**config.mk**
```make
export PLATFORM = asap7
export DESIGN_NAME = led_blink_ctrl
export DESIGN_NICKNAME = d
export VERILOG_FILES = /design/src/rtl/led_blink_ctrl.sv
export SDC_FILE = /design/constraint.sdc
export NUM_CORES = 1
export LEC_CHECK = 0
export BUFFER_PORTS_ARGS = -buffer_cell BUFx2_ASAP7_75t_R
export CAP_MARGIN = 20
export CORE_MARGIN = 1
export CORE_UTILIZATION = 52
export CORNER = BC
export CTS_BUF_LIST = BUFx16f_ASAP7_75t_R
export CTS_CLUSTER_DIAMETER = 20
export CTS_CLUSTER_SIZE = 14
export DETAILED_ROUTE_END_ITERATION = 6
export GPL_TIMING_DRIVEN = 0
export PLACE_DENSITY = 0.84
export SETUP_SLACK_MARGIN = 50.0
export SYNTH_ARGS = -nofsm -noshare
export SYNTH_HDL_FRONTEND = slang
export SYNTH_SLANG_ARGS = --single-unit
```
**constraint.sdc**
```tcl
# times in ps, capacitances in fF
create_clock -name clk -period 450 [get_ports clk]
set_clock_uncertainty 20 [all_clocks]
set_input_delay 45 -clock clk [delete_from_list [all_inputs] [get_ports clk]]
set_output_delay 45 -clock clk [all_outputs]
set_load 5 [all_outputs]
```
**src/rtl/led_blink_ctrl.sv**
```systemverilog
// Command-driven LED sequencer: OFF / ON / BLINK / counted BURST, paced by a tick prescaler.
// Optional PWM dimming of the ON level is enabled by defining LED_DIM_EN (adds dim_level input).
module led_blink_ctrl #(
    parameter int TICK_CYCLES = 16777216,
    parameter int CNT_W       = 4
) (
    input  logic             clk,
    input  logic             rst,
    input  logic             cmd_valid,
    output logic             cmd_ready,
    input  logic [1:0]       cmd_mode,
    input  logic [CNT_W-1:0] cmd_count,
`ifdef LED_DIM_EN
    input  logic [3:0]       dim_level,
`endif
    output logic             busy,
    output logic             done,
    output logic             led,
    output logic [2:0]       dbg_state
);

    localparam int PW = $clog2(TICK_CYCLES);

    typedef enum logic [2:0] {
        S_OFF       = 3'd0,
        S_ON        = 3'd1,
        S_BLINK     = 3'd2,
        S_BURST_ON  = 3'd3,
        S_BURST_OFF = 3'd4,
        S_DONE      = 3'd5
    } state_t;

    // Handshake: a command transfers on a rising edge where cmd_valid && cmd_ready;
    // cmd_mode/cmd_count are sampled only then, and the requester holds valid while busy.
    state_t           state, state_d;
    logic [PW-1:0]    pre;
    logic [CNT_W-1:0] cnt, cnt_d;
    logic             led_q, led_d;
    logic             tick;
    logic             accept;

    assign tick      = (pre == PW'(TICK_CYCLES - 1));
    assign busy      = (state == S_BURST_ON) || (state == S_BURST_OFF) || (state == S_DONE);
    assign done      = (state == S_DONE);
    assign cmd_ready = !busy;
    assign accept    = cmd_valid && cmd_ready;
    assign dbg_state = state;

    // Prescaler free-runs in every state; acceptance restarts the phase timing.
    always_ff @(posedge clk or posedge rst) begin
        if (rst) begin
            pre <= '0;
        end else if (accept || tick) begin
            pre <= '0;
        end else begin
            pre <= pre + PW'(1);
        end
    end

    always_ff @(posedge clk or posedge rst) begin
        if (rst) begin
            state <= S_OFF;
            cnt   <= '0;
            led_q <= 1'b0;
        end else begin
            state <= state_d;
            cnt   <= cnt_d;
            led_q <= led_d;
        end
    end

    always_comb begin
        state_d = state;
        cnt_d   = cnt;
        led_d   = led_q;
        case (state)
            S_OFF, S_ON, S_BLINK: begin
                if (accept) begin
                    case (cmd_mode)
                        2'd0: begin
                            state_d = S_OFF;
                            led_d   = 1'b0;
                        end
                        2'd1: begin
                            state_d = S_ON;
                            led_d   = 1'b1;
                        end
                        2'd2: begin
                            state_d = S_BLINK;
                            led_d   = 1'b1;
                        end
                        default: begin
                            if (cmd_count != '0) begin
                                state_d = S_BURST_ON;
                                led_d   = 1'b1;
                                cnt_d   = cmd_count;
                            end else begin
                                state_d = S_DONE;
                                led_d   = 1'b0;
                            end
                        end
                    endcase
                end else if (state == S_BLINK && tick) begin
                    led_d = !led_q;
                end
            end
            S_BURST_ON: begin
                if (tick) begin
                    state_d = S_BURST_OFF;
                    led_d   = 1'b0;
                    cnt_d   = cnt - CNT_W'(1);
                end
            end
            S_BURST_OFF: begin
                // Counter was decremented on entry, so zero here means the last ON phase is done.
                if (tick) begin
                    if (cnt != '0) begin
                        state_d = S_BURST_ON;
                        led_d   = 1'b1;
                    end else begin
                        state_d = S_DONE;
                    end
                end
            end
            S_DONE: begin
                state_d = S_OFF;
                led_d   = 1'b0;
            end
            default: begin
                state_d = S_OFF;
                led_d   = 1'b0;
            end
        endcase
    end

`ifdef LED_DIM_EN
    logic [3:0] pwm_cnt;

    always_ff @(posedge clk or posedge rst) begin
        if (rst) begin
            pwm_cnt <= 4'd0;
        end else begin
            pwm_cnt <= pwm_cnt + 4'd1;
        end
    end

    assign led = led_q && (pwm_cnt <= dim_level);
`else
    assign led = led_q;
`endif

endmodule

```
## Word-level counts from Yosys, hierarchy flattened

Cells that the tools add are included.

- Register bits: 32
- Input bits: 9
- Output and inout port bits: 7

- Add/sub/neg operators: 2
- Equality and inequality tests: 15
- Muxes and demuxes: 21
- Reductions and logical operators: 18

Operators with widths:

| kind | number |
|---|---|
| $add 24x1->24 const B | 1 |
| $eq 24x24->1 const B | 1 |
| $mux 24 | 1 |
| $pmux 3 s3 | 2 |
| $mux 4 | 4 |
| $mux 3 | 5 |
| $ne 2x2->1 const B | 5 |
| $pmux 4 s2 | 1 |
| $reduce_bool 4->1 | 2 |
| $eq 3x2->1 const B | 2 |
| $eq 3x3->1 const B | 2 |
| $mux 1 | 6 |
| $reduce_or 3->1 | 2 |
| $reduce_and 5->1 | 1 |
| $reduce_and 4->1 | 1 |
| $sub 4x1->4 const B | 1 |
| $eq 3x1->1 const B | 1 |
| $logic_not 3->1 | 1 |
| $logic_or 1x1->1 | 3 |
| $ne 3x3->1 const B | 1 |
| $pmux 1 s3 | 1 |
| $reduce_and 3->1 | 1 |
| $eq 2x1->1 const B | 1 |
| $eq 2x2->1 const B | 1 |
| other kinds (7) | 9 |

## Logic depth before layout (Yosys ltp)

Gate-level depths: netlist (run 1).

- Depth after elaboration: 7
- Gate-level depth with buffers: 8

## Worst setup path before layout (run 1)

No wires, ideal clock.

- Path kind: register -> register
- From: register pre[0]
- To: register pre[22]
- Library setup time: 14.5 ps
- Arrival time: 212.5 ps
- Data required time: 415.5 ps
- Path slack: 203.0 ps
- Cell stages (with the launch flop): 8
- Path through: DFFASRHQNx1 -> OR5x1 -> BUFx6f -> OR3x1 -> BUFx6f -> OR4x1 -> XOR2x2 -> AND2x4

- Cells in the longest elaborated chain, start to end: 3

RTL lines:

| item | RTL line | RTL |
|---|---|---|
| start: declaration | 36 | `logic [PW-1:0] pre;` |
| start signal: assignment | 56 | `pre <= pre + PW'(1);` |
| parallel branches: the longest is 2 deep, another holds $add 24x1->24 | n/a |  |
| $mux 24 * | 53 | `end else if (accept \|\| tick) begin` |

Every way passes the cells marked *.
A chain may end at the register's enable or synchronous reset.

## Worst setup path in the final report (run 1)

- From: register state[2], in the netlist dbg_state[2]
- To: output port cmd_ready

- Cells in the longest elaborated chain, start to end: 4

RTL lines:

| item | RTL line | RTL |
|---|---|---|
| start: declaration | 35 | `state_t state, state_d;` |
| start signal: assignment | 66 | `state <= state_d;` |
| $eq 3x2->1 or $eq 3x3->1 (tied branches) | 43 | `assign busy = (state == S_BURST_ON) \|\| (state == S_BURST_OFF) \|\| (state == S_DONE);` |
| $logic_or 1x1->1 | 43 |  |
| $logic_or 1x1->1 * | 43 |  |
| $logic_not 1->1 * | 45 | `assign cmd_ready = !busy;` |
| end: declaration | 10 | `output logic cmd_ready,` |

Mark *: on every way between the ends. The rest lies on a longest branch, timed or not.

==> results.sh, run 1 <==
export IMPL_setup_tns_ps=0
export IMPL_reg2reg_slack_ps=188
export IMPL_start_util=0.5445
export IMPL_yosysTopAreaCellShare=0.4386
export IMPL_route_m3_wl_um=250
export IMPL_synth_cells=185
export IMPL_synthTopCellsByCount="DFFASRHQNx1, NAND2x1, AND3x1"
export IMPL_numCtsBuffers=5
export IMPL_wire_per_inst_um=1.614
export IMPL_r2r_start="pre[0]"
export IMPL_cp_arrival_ps=206
export IMPL_post_route_cells_drive_above_1_share=0.2941
export IMPL_vdd_drop_max_mv=3.090
export IMPL_async_flop_share=1.000
export IMPL_cts_tree="built"
export IMPL_clockRootBuffer="BUFx16f"
export IMPL_hold_viol=0
export IMPL_hold_path_class="primary input to register"
export IMPL_postCtsHoldBufs=0
export IMPL_grt_pass1_vias=1838
export IMPL_cp_start_kind="register"
export IMPL_cp_cell_sequence="INVx1 -> OR2x2 -> BUFx2 -> NAND2x1 -> INVx1 -> BUFx2"
export IMPL_hpwl_um=345.3
export IMPL_status="finished, final reports clean"
export IMPL_synth_most_common_cell="DFFASRHQNx1"
export IMPL_crit_cells=6
export IMPL_ctsResizeCount=0
export IMPL_ys_warn_count=1
export IMPL_critPathCapture="cmd_ready"
export IMPL_grt_max_degree=33
export IMPL_drt_initial_drc_count=48
export IMPL_reg2reg_depth=8
export IMPL_rr_endpoint="pre[22]"
export IMPL_crit_start="dbg_state[2]"
export IMPL_htree_levels=2
export IMPL_ys_ff_latch=32
export IMPL_end_kind="output port"
export IMPL_diodes=0
export IMPL_min_from="cmd_count[0]"
export IMPL_cp_num_buf_inv=4
export IMPL_final_cells=290
export IMPL_synthTopCellsByArea="DFFASRHQNx1, NAND2x1, AND3x1, OAI21x1, OR3x1"
export IMPL_die_x_um=9.293
export IMPL_clk_latency_ps=32
export IMPL_grt_pass1_wl_um=788
export IMPL_wl_m2_um=173
export IMPL_viasPerCell=6.572
export IMPL_die_y_um=9.293
export IMPL_slew_viol_final=0
export IMPL_min_period_ps=271.0
export IMPL_path_class="register to output port"
export IMPL_cp_max_fo=8
export IMPL_vias=1906
export IMPL_port_buffers=15
export IMPL_placed_cell_area_um2=31.62
export IMPL_ys_seq_area_frac=0.4386
export IMPL_fin_nets=247
export IMPL_cp_slowest_cell="DFFASRHQNx1"
export IMPL_yosys_cell_types_count=35
export IMPL_yosysTopAreaCell="DFFASRHQNx1"
export IMPL_syn_to_final_growth_pct=20.51
export IMPL_cp_top_family="buffers and inverters"
export IMPL_cts_path_max_buffers=2
export IMPL_core_area_um2=50.80
export IMPL_powerDensity_nw_per_um2=14310
export IMPL_post_route_drc_count=0
export IMPL_relSlewSlack=0.3860
export IMPL_required_ps=385
export IMPL_dr_wl_m4_um=37
export IMPL_cap_violations=0
export IMPL_finalCritPeriodShare=0.6022
export IMPL_final_area_um2=33.33
export IMPL_synth_area_um2=27.66
export IMPL_grtUsageTotal=0.06938
export IMPL_clk_pin_slew_worst_paths_ps=8
export IMPL_clkSinkCount=32
export IMPL_antenna_left=0
export IMPL_drtPass1Iterations=4
export IMPL_die_area_um2=86.36
export IMPL_overflow=0
export IMPL_slowest_delay_ps=54
export IMPL_rsz0062_at_grt="no"
export IMPL_dp_cells=283
export IMPL_syn_avg_cell_area_um2=0.1495
export IMPL_gp_congestion=0.5584
export IMPL_routed_wl_um=468
export IMPL_p_leak_nw=16.82
export IMPL_max_clock_freq_mhz=3690
export IMPL_rows=26
export IMPL_synthFlopType="DFFASRHQNx1"
export IMPL_setup_viol=0
export IMPL_tightest_slew_ps=196.5
export IMPL_postCtsSetupBuffers=0
export IMPL_io_pin_count=16
-- registers in the layout, indices dropped and copies added, names as in the netlist --
signal and count:
cnt 4, dbg_state 3, led 1, pre 24
-- cells in the final DEF, fill, tap and decap left out, types with 2 or more instances in the layout --
cell	instances
DFFASRHQNx1	32
TIEHIx1	32
BUFx2	16
NAND2x1	16
INVx1	15
AND3x1	15
OR3x1	10
OR2x2	9
AO21x1	9
OAI21x1	8
OR4x1	8
NOR2x1	6
AND3x2	6
AND2x2	5
AND2x4	5
BUFx16f	5
OR3x2	4
OA211x2	4
XOR2x2	4
OA21x2	3
AND4x1	3
AOI21x1	3
OR5x1	2
BUFx6f	2
AO32x1	2
NOR3x1	2
AO222x2	2
-- report_power, final --
| group | total [W] | leakage [nW] | internal (W) | switching, W |
|---|---|---|---|---|
| Clock | 0.000147 | 1.68 | 0.000102 | 0.0000454 |
| Combinational | 0.000200 | 11.8 | 0.0000908 | 0.000109 |
| Sequential | 0.000130 | 3.39 | 0.000104 | 0.0000261 |
-- how the worst min path moves through the flow --
| stage | end | slack, ps | cells after the start |
|---|---|---|---|
| final | cnt[0] | 13 | 2 |
| after global routing | cnt[0] | 12 | 2 |
| after CTS | cnt[0] | 14 | 2 |
| after detailed placement | pre[4] | 29 | 2 |
| after global placement | pre[8] | 28 | 2 |
| after floorplan | dbg_state[0] | 25 | 1 |
-- cell type report --
type	instances	area [um^2]
Clock inverter	2	0.1021
Tie cell	32	1.400
Clock buffer	5	1.604
Inverter	14	0.6124
Buffer	4	0.6269
Fill cell	283	17.47
Multi-Input combinational cell	134	14.24
Timing Repair Buffer	15	1.094
Tap cell	52	1.516
Sequential cell	32	12.13
-- routing by layer --
layer | GRT usage | share of wire
M2 | 0.1522 | 0.37
M3 | 0.1480 | 0.53
M4 | 0.02110 | 0.079
M5 | 0.01419 | 0.013
M6 | 0 | 0
M7 | 0 | 0
-- through the flow --
step           hold WS (ps)    util  setup WS (ps)  power (W)
4_1_cts               13.52  0.6561          181.2  0.0004779
5_1_grt               12.32  0.6561          173.0  0.0004912
2_1_floorplan         24.73       -          203.0  0.0002971
6_report              13.23  0.6561          179.0  0.0004770
3_5_place_dp          28.63  0.6226          193.2  0.0003300
3_3_place_gp          28.02  0.6226          191.9  0.0003276
-- cells by family after synthesis --
kind of cell | count (synthesis) | share of synthesized area
compound gates | 35 | 0.1487
xor+xnor | 5 | 0.02899
buf+inv | 18 | 0.04481
flops | 32 | 0.4386
other cells | 1 | 0.001581
simple gates | 94 | 0.3374
Power figures use the tool's default switching activity.
==> run 2, diff against run 1 <==
- ABC_AREA: unset -> 1
- clock period: 450 -> 280 ps (I/O delays scaled with it)
==> results.sh, run 2 <==
export IMPL_route_m3_wl_um=234
export IMPL_port_buffers=15
export IMPL_slew_viol_final=0
export IMPL_clockRootBuffer="BUFx16f"
export IMPL_grtUsageTotal=0.06346
export IMPL_setup_tns_ps=0
export IMPL_layout_commonest_cell="NOR2x1"
export IMPL_relSlewSlack=0.3828
export IMPL_syn_avg_cell_area_um2=0.1364
export IMPL_drtPass1Iterations=3
export IMPL_vdd_drop_max_mv=6.229
export IMPL_yosys_cell_types_count=29
export IMPL_holdPathEnd="cnt[0]"
export IMPL_synth_most_common_cell="NOR2x1"
export IMPL_final_cells=353
export IMPL_grt_max_degree=33
export IMPL_cp_start_kind="register"
export IMPL_p_leak_nw=19.82
export IMPL_cap_violations=0
export IMPL_clk_latency_ps=31
export IMPL_tightest_slew_ps=197.5
export IMPL_largest_reg_flops=24
export IMPL_finalCritPeriodShare=0.7917
export IMPL_synth_cells=230
export IMPL_status="finished, final reports clean"
export IMPL_async_flop_share=1.000
export IMPL_grt_pass1_wl_um=803
export IMPL_cp_arrival_ps=218
export IMPL_vias=1990
export IMPL_syn_to_final_growth_pct=22.91
export IMPL_viasPerCell=5.637
export IMPL_preCtsSetupSlack_ps=40.58
export IMPL_fin_nets=305
export IMPL_grt_pass1_vias=1929
export IMPL_cp_cell_sequence="NOR2x2 -> NAND2x2 -> NOR2x2 -> NAND2x2 -> NOR2x2 -> NAND2x2 -> NOR2x1 -> XOR2x2 -> NOR2x1"
export IMPL_die_x_um=9.767
export IMPL_hold_viol=0
export IMPL_yosysTopAreaCellShare=0.3866
export IMPL_rsz0062_at_grt="no"
export IMPL_dp_cells=332
export IMPL_hpwl_um=342.9
export IMPL_numCtsBuffers=5
export IMPL_cts_tree="built"
export IMPL_io_pin_count=16
export IMPL_reg2reg_slack_ps=58
export IMPL_setup_viol=0
export IMPL_antenna_left=0
export IMPL_cp_max_fo=3
export IMPL_die_area_um2=95.39
export IMPL_synthTopCellsByCount="NOR2x1, DFFASRHQNx1, INVx1"
export IMPL_r2r_start="pre[0]"
export IMPL_rr_endpoint="pre[19]"
export IMPL_min_from="cmd_count[0]"
export IMPL_synthTopCellsByArea="DFFASRHQNx1, NOR2x1, NAND2x1, OAI21x1, INVx1"
export IMPL_min_period_ps=221.7
export IMPL_gp_congestion=0.5500
export IMPL_path_class="register to register"
export IMPL_max_clock_freq_mhz=4511
export IMPL_yosysTopAreaCell="DFFASRHQNx1"
export IMPL_reg2reg_depth=9
export IMPL_required_ps=277
export IMPL_top_register="pre"
export IMPL_routed_top_layer="M5"
export IMPL_start_util=0.5375
export IMPL_ys_seq_area_frac=0.3866
export IMPL_core_area_um2=58.38
export IMPL_htree_levels=2
export IMPL_rows=28
export IMPL_drt_initial_drc_count=23
export IMPL_slowest_delay_ps=50
export IMPL_cts_path_max_buffers=2
export IMPL_hold_path_class="primary input to register"
export IMPL_crit_start="pre[0]"
export IMPL_cp_slowest_cell="DFFASRHQNx1"
export IMPL_ys_warn_count=1
export IMPL_synthFlopType="DFFASRHQNx1"
export IMPL_clkSinkCount=32
export IMPL_routed_wl_um=461
export IMPL_overflow=0
export IMPL_die_y_um=9.767
export IMPL_post_route_drc_count=0
export IMPL_ys_ff_latch=32
export IMPL_diodes=0
export IMPL_layout_common_cells="NOR2x1, DFFASRHQNx1, TIEHIx1, INVx1, NAND2x1"
export IMPL_fin_ws_ps=58.32
export IMPL_whs_path_depth=4
export IMPL_clk_pin_slew_worst_paths_ps=8
export IMPL_end_kind="register"
export IMPL_powerDensity_nw_per_um2=22210
export IMPL_synth_area_um2=31.38
export IMPL_wl_m2_um=185
export IMPL_dr_wl_m4_um=25
export IMPL_post_route_cells_drive_above_1_share=0.2896
export IMPL_wire_per_inst_um=1.306
-- run 2: cell type report --
| class | instances | area, um^2 |
|---|---|---|
| Fill cell | 295 | 19.81 |
| Clock inverter | 3 | 0.1895 |
| Tap cell | 56 | 1.633 |
| Multi-Input combinational cell | 160 | 17.29 |
| Tie cell | 32 | 1.400 |
| Clock buffer | 5 | 1.604 |
| Inverter | 33 | 1.575 |
| Timing Repair Buffer | 28 | 2.274 |
| Buffer | 4 | 0.4666 |
| Sequential cell | 32 | 12.13 |
-- run 2: power breakdown --
group | internal, W | switching, W | total [W] | leakage (nW)
Sequential | 0.000163 | 0.0000265 | 0.000190 | 3.32
Combinational | 0.000171 | 0.000252 | 0.000422 | 14.8
Clock | 0.000166 | 0.0000781 | 0.000244 | 1.74
Total | 0.000500 | 0.000356 | 0.000856 | 19.8
-- run 2: worst max path at each step --
stage	endpoint	slack, ps	cells after the start
global route	cnt[1]	51	8
CTS	cnt[1]	50	8
floorplan	cnt[0]	55	8
global placement	cnt[0]	43	8
finish	pre[19]	58	9
detailed placement	cnt[1]	41	8
-- run 2: cells by family after synthesis --
kind of cell,count (synthesis),synth area share
and+or+nand+nor,110,0.3569
AOI/OAI and AO/OA,41,0.1445
buffers and inverters,37,0.06459
DFF,32,0.3866
xor gates and xnor gates,9,0.04600
other,1,0.001394
-- run 2: worst max-delay path, delay by kind of cell, from the launching register on --
family | cells | cell delay [ps]
and+or+nand+nor | 8 | 111
DFF | 1 | 50
xor gates and xnor gates | 1 | 23
-- run 2: timing repair --
item	in CTS	in global routing
setup buffers	4	8
resized for setup	1	2
hold buffers	1	0
pin swaps	3	8
hold endpoints to repair	1	0
setup endpoints to repair	17	25
-- run 2: layer usage --
metal  track usage  vias to the layer above
M5         0.02463                        0
M1               -                      817
M3          0.1272                       67
M2          0.1427                     1090
M6               0                        0
M7               0                        -
M4         0.01518                       16
-- run 2: through the flow --
stage	area (um^2)	util	power, W	hold WS (ps)
6_report	38.56	0.6606	0.0008564	3.862
4_1_cts	37.73	0.6464	0.0008518	3.507
2_1_floorplan	32.73	-	0.0005470	11.50
3_5_place_dp	35.46	0.6074	0.0005985	20.43
3_3_place_gp	35.46	0.6074	0.0005950	20.24
5_1_grt	38.56	0.6606	0.0008847	3.861
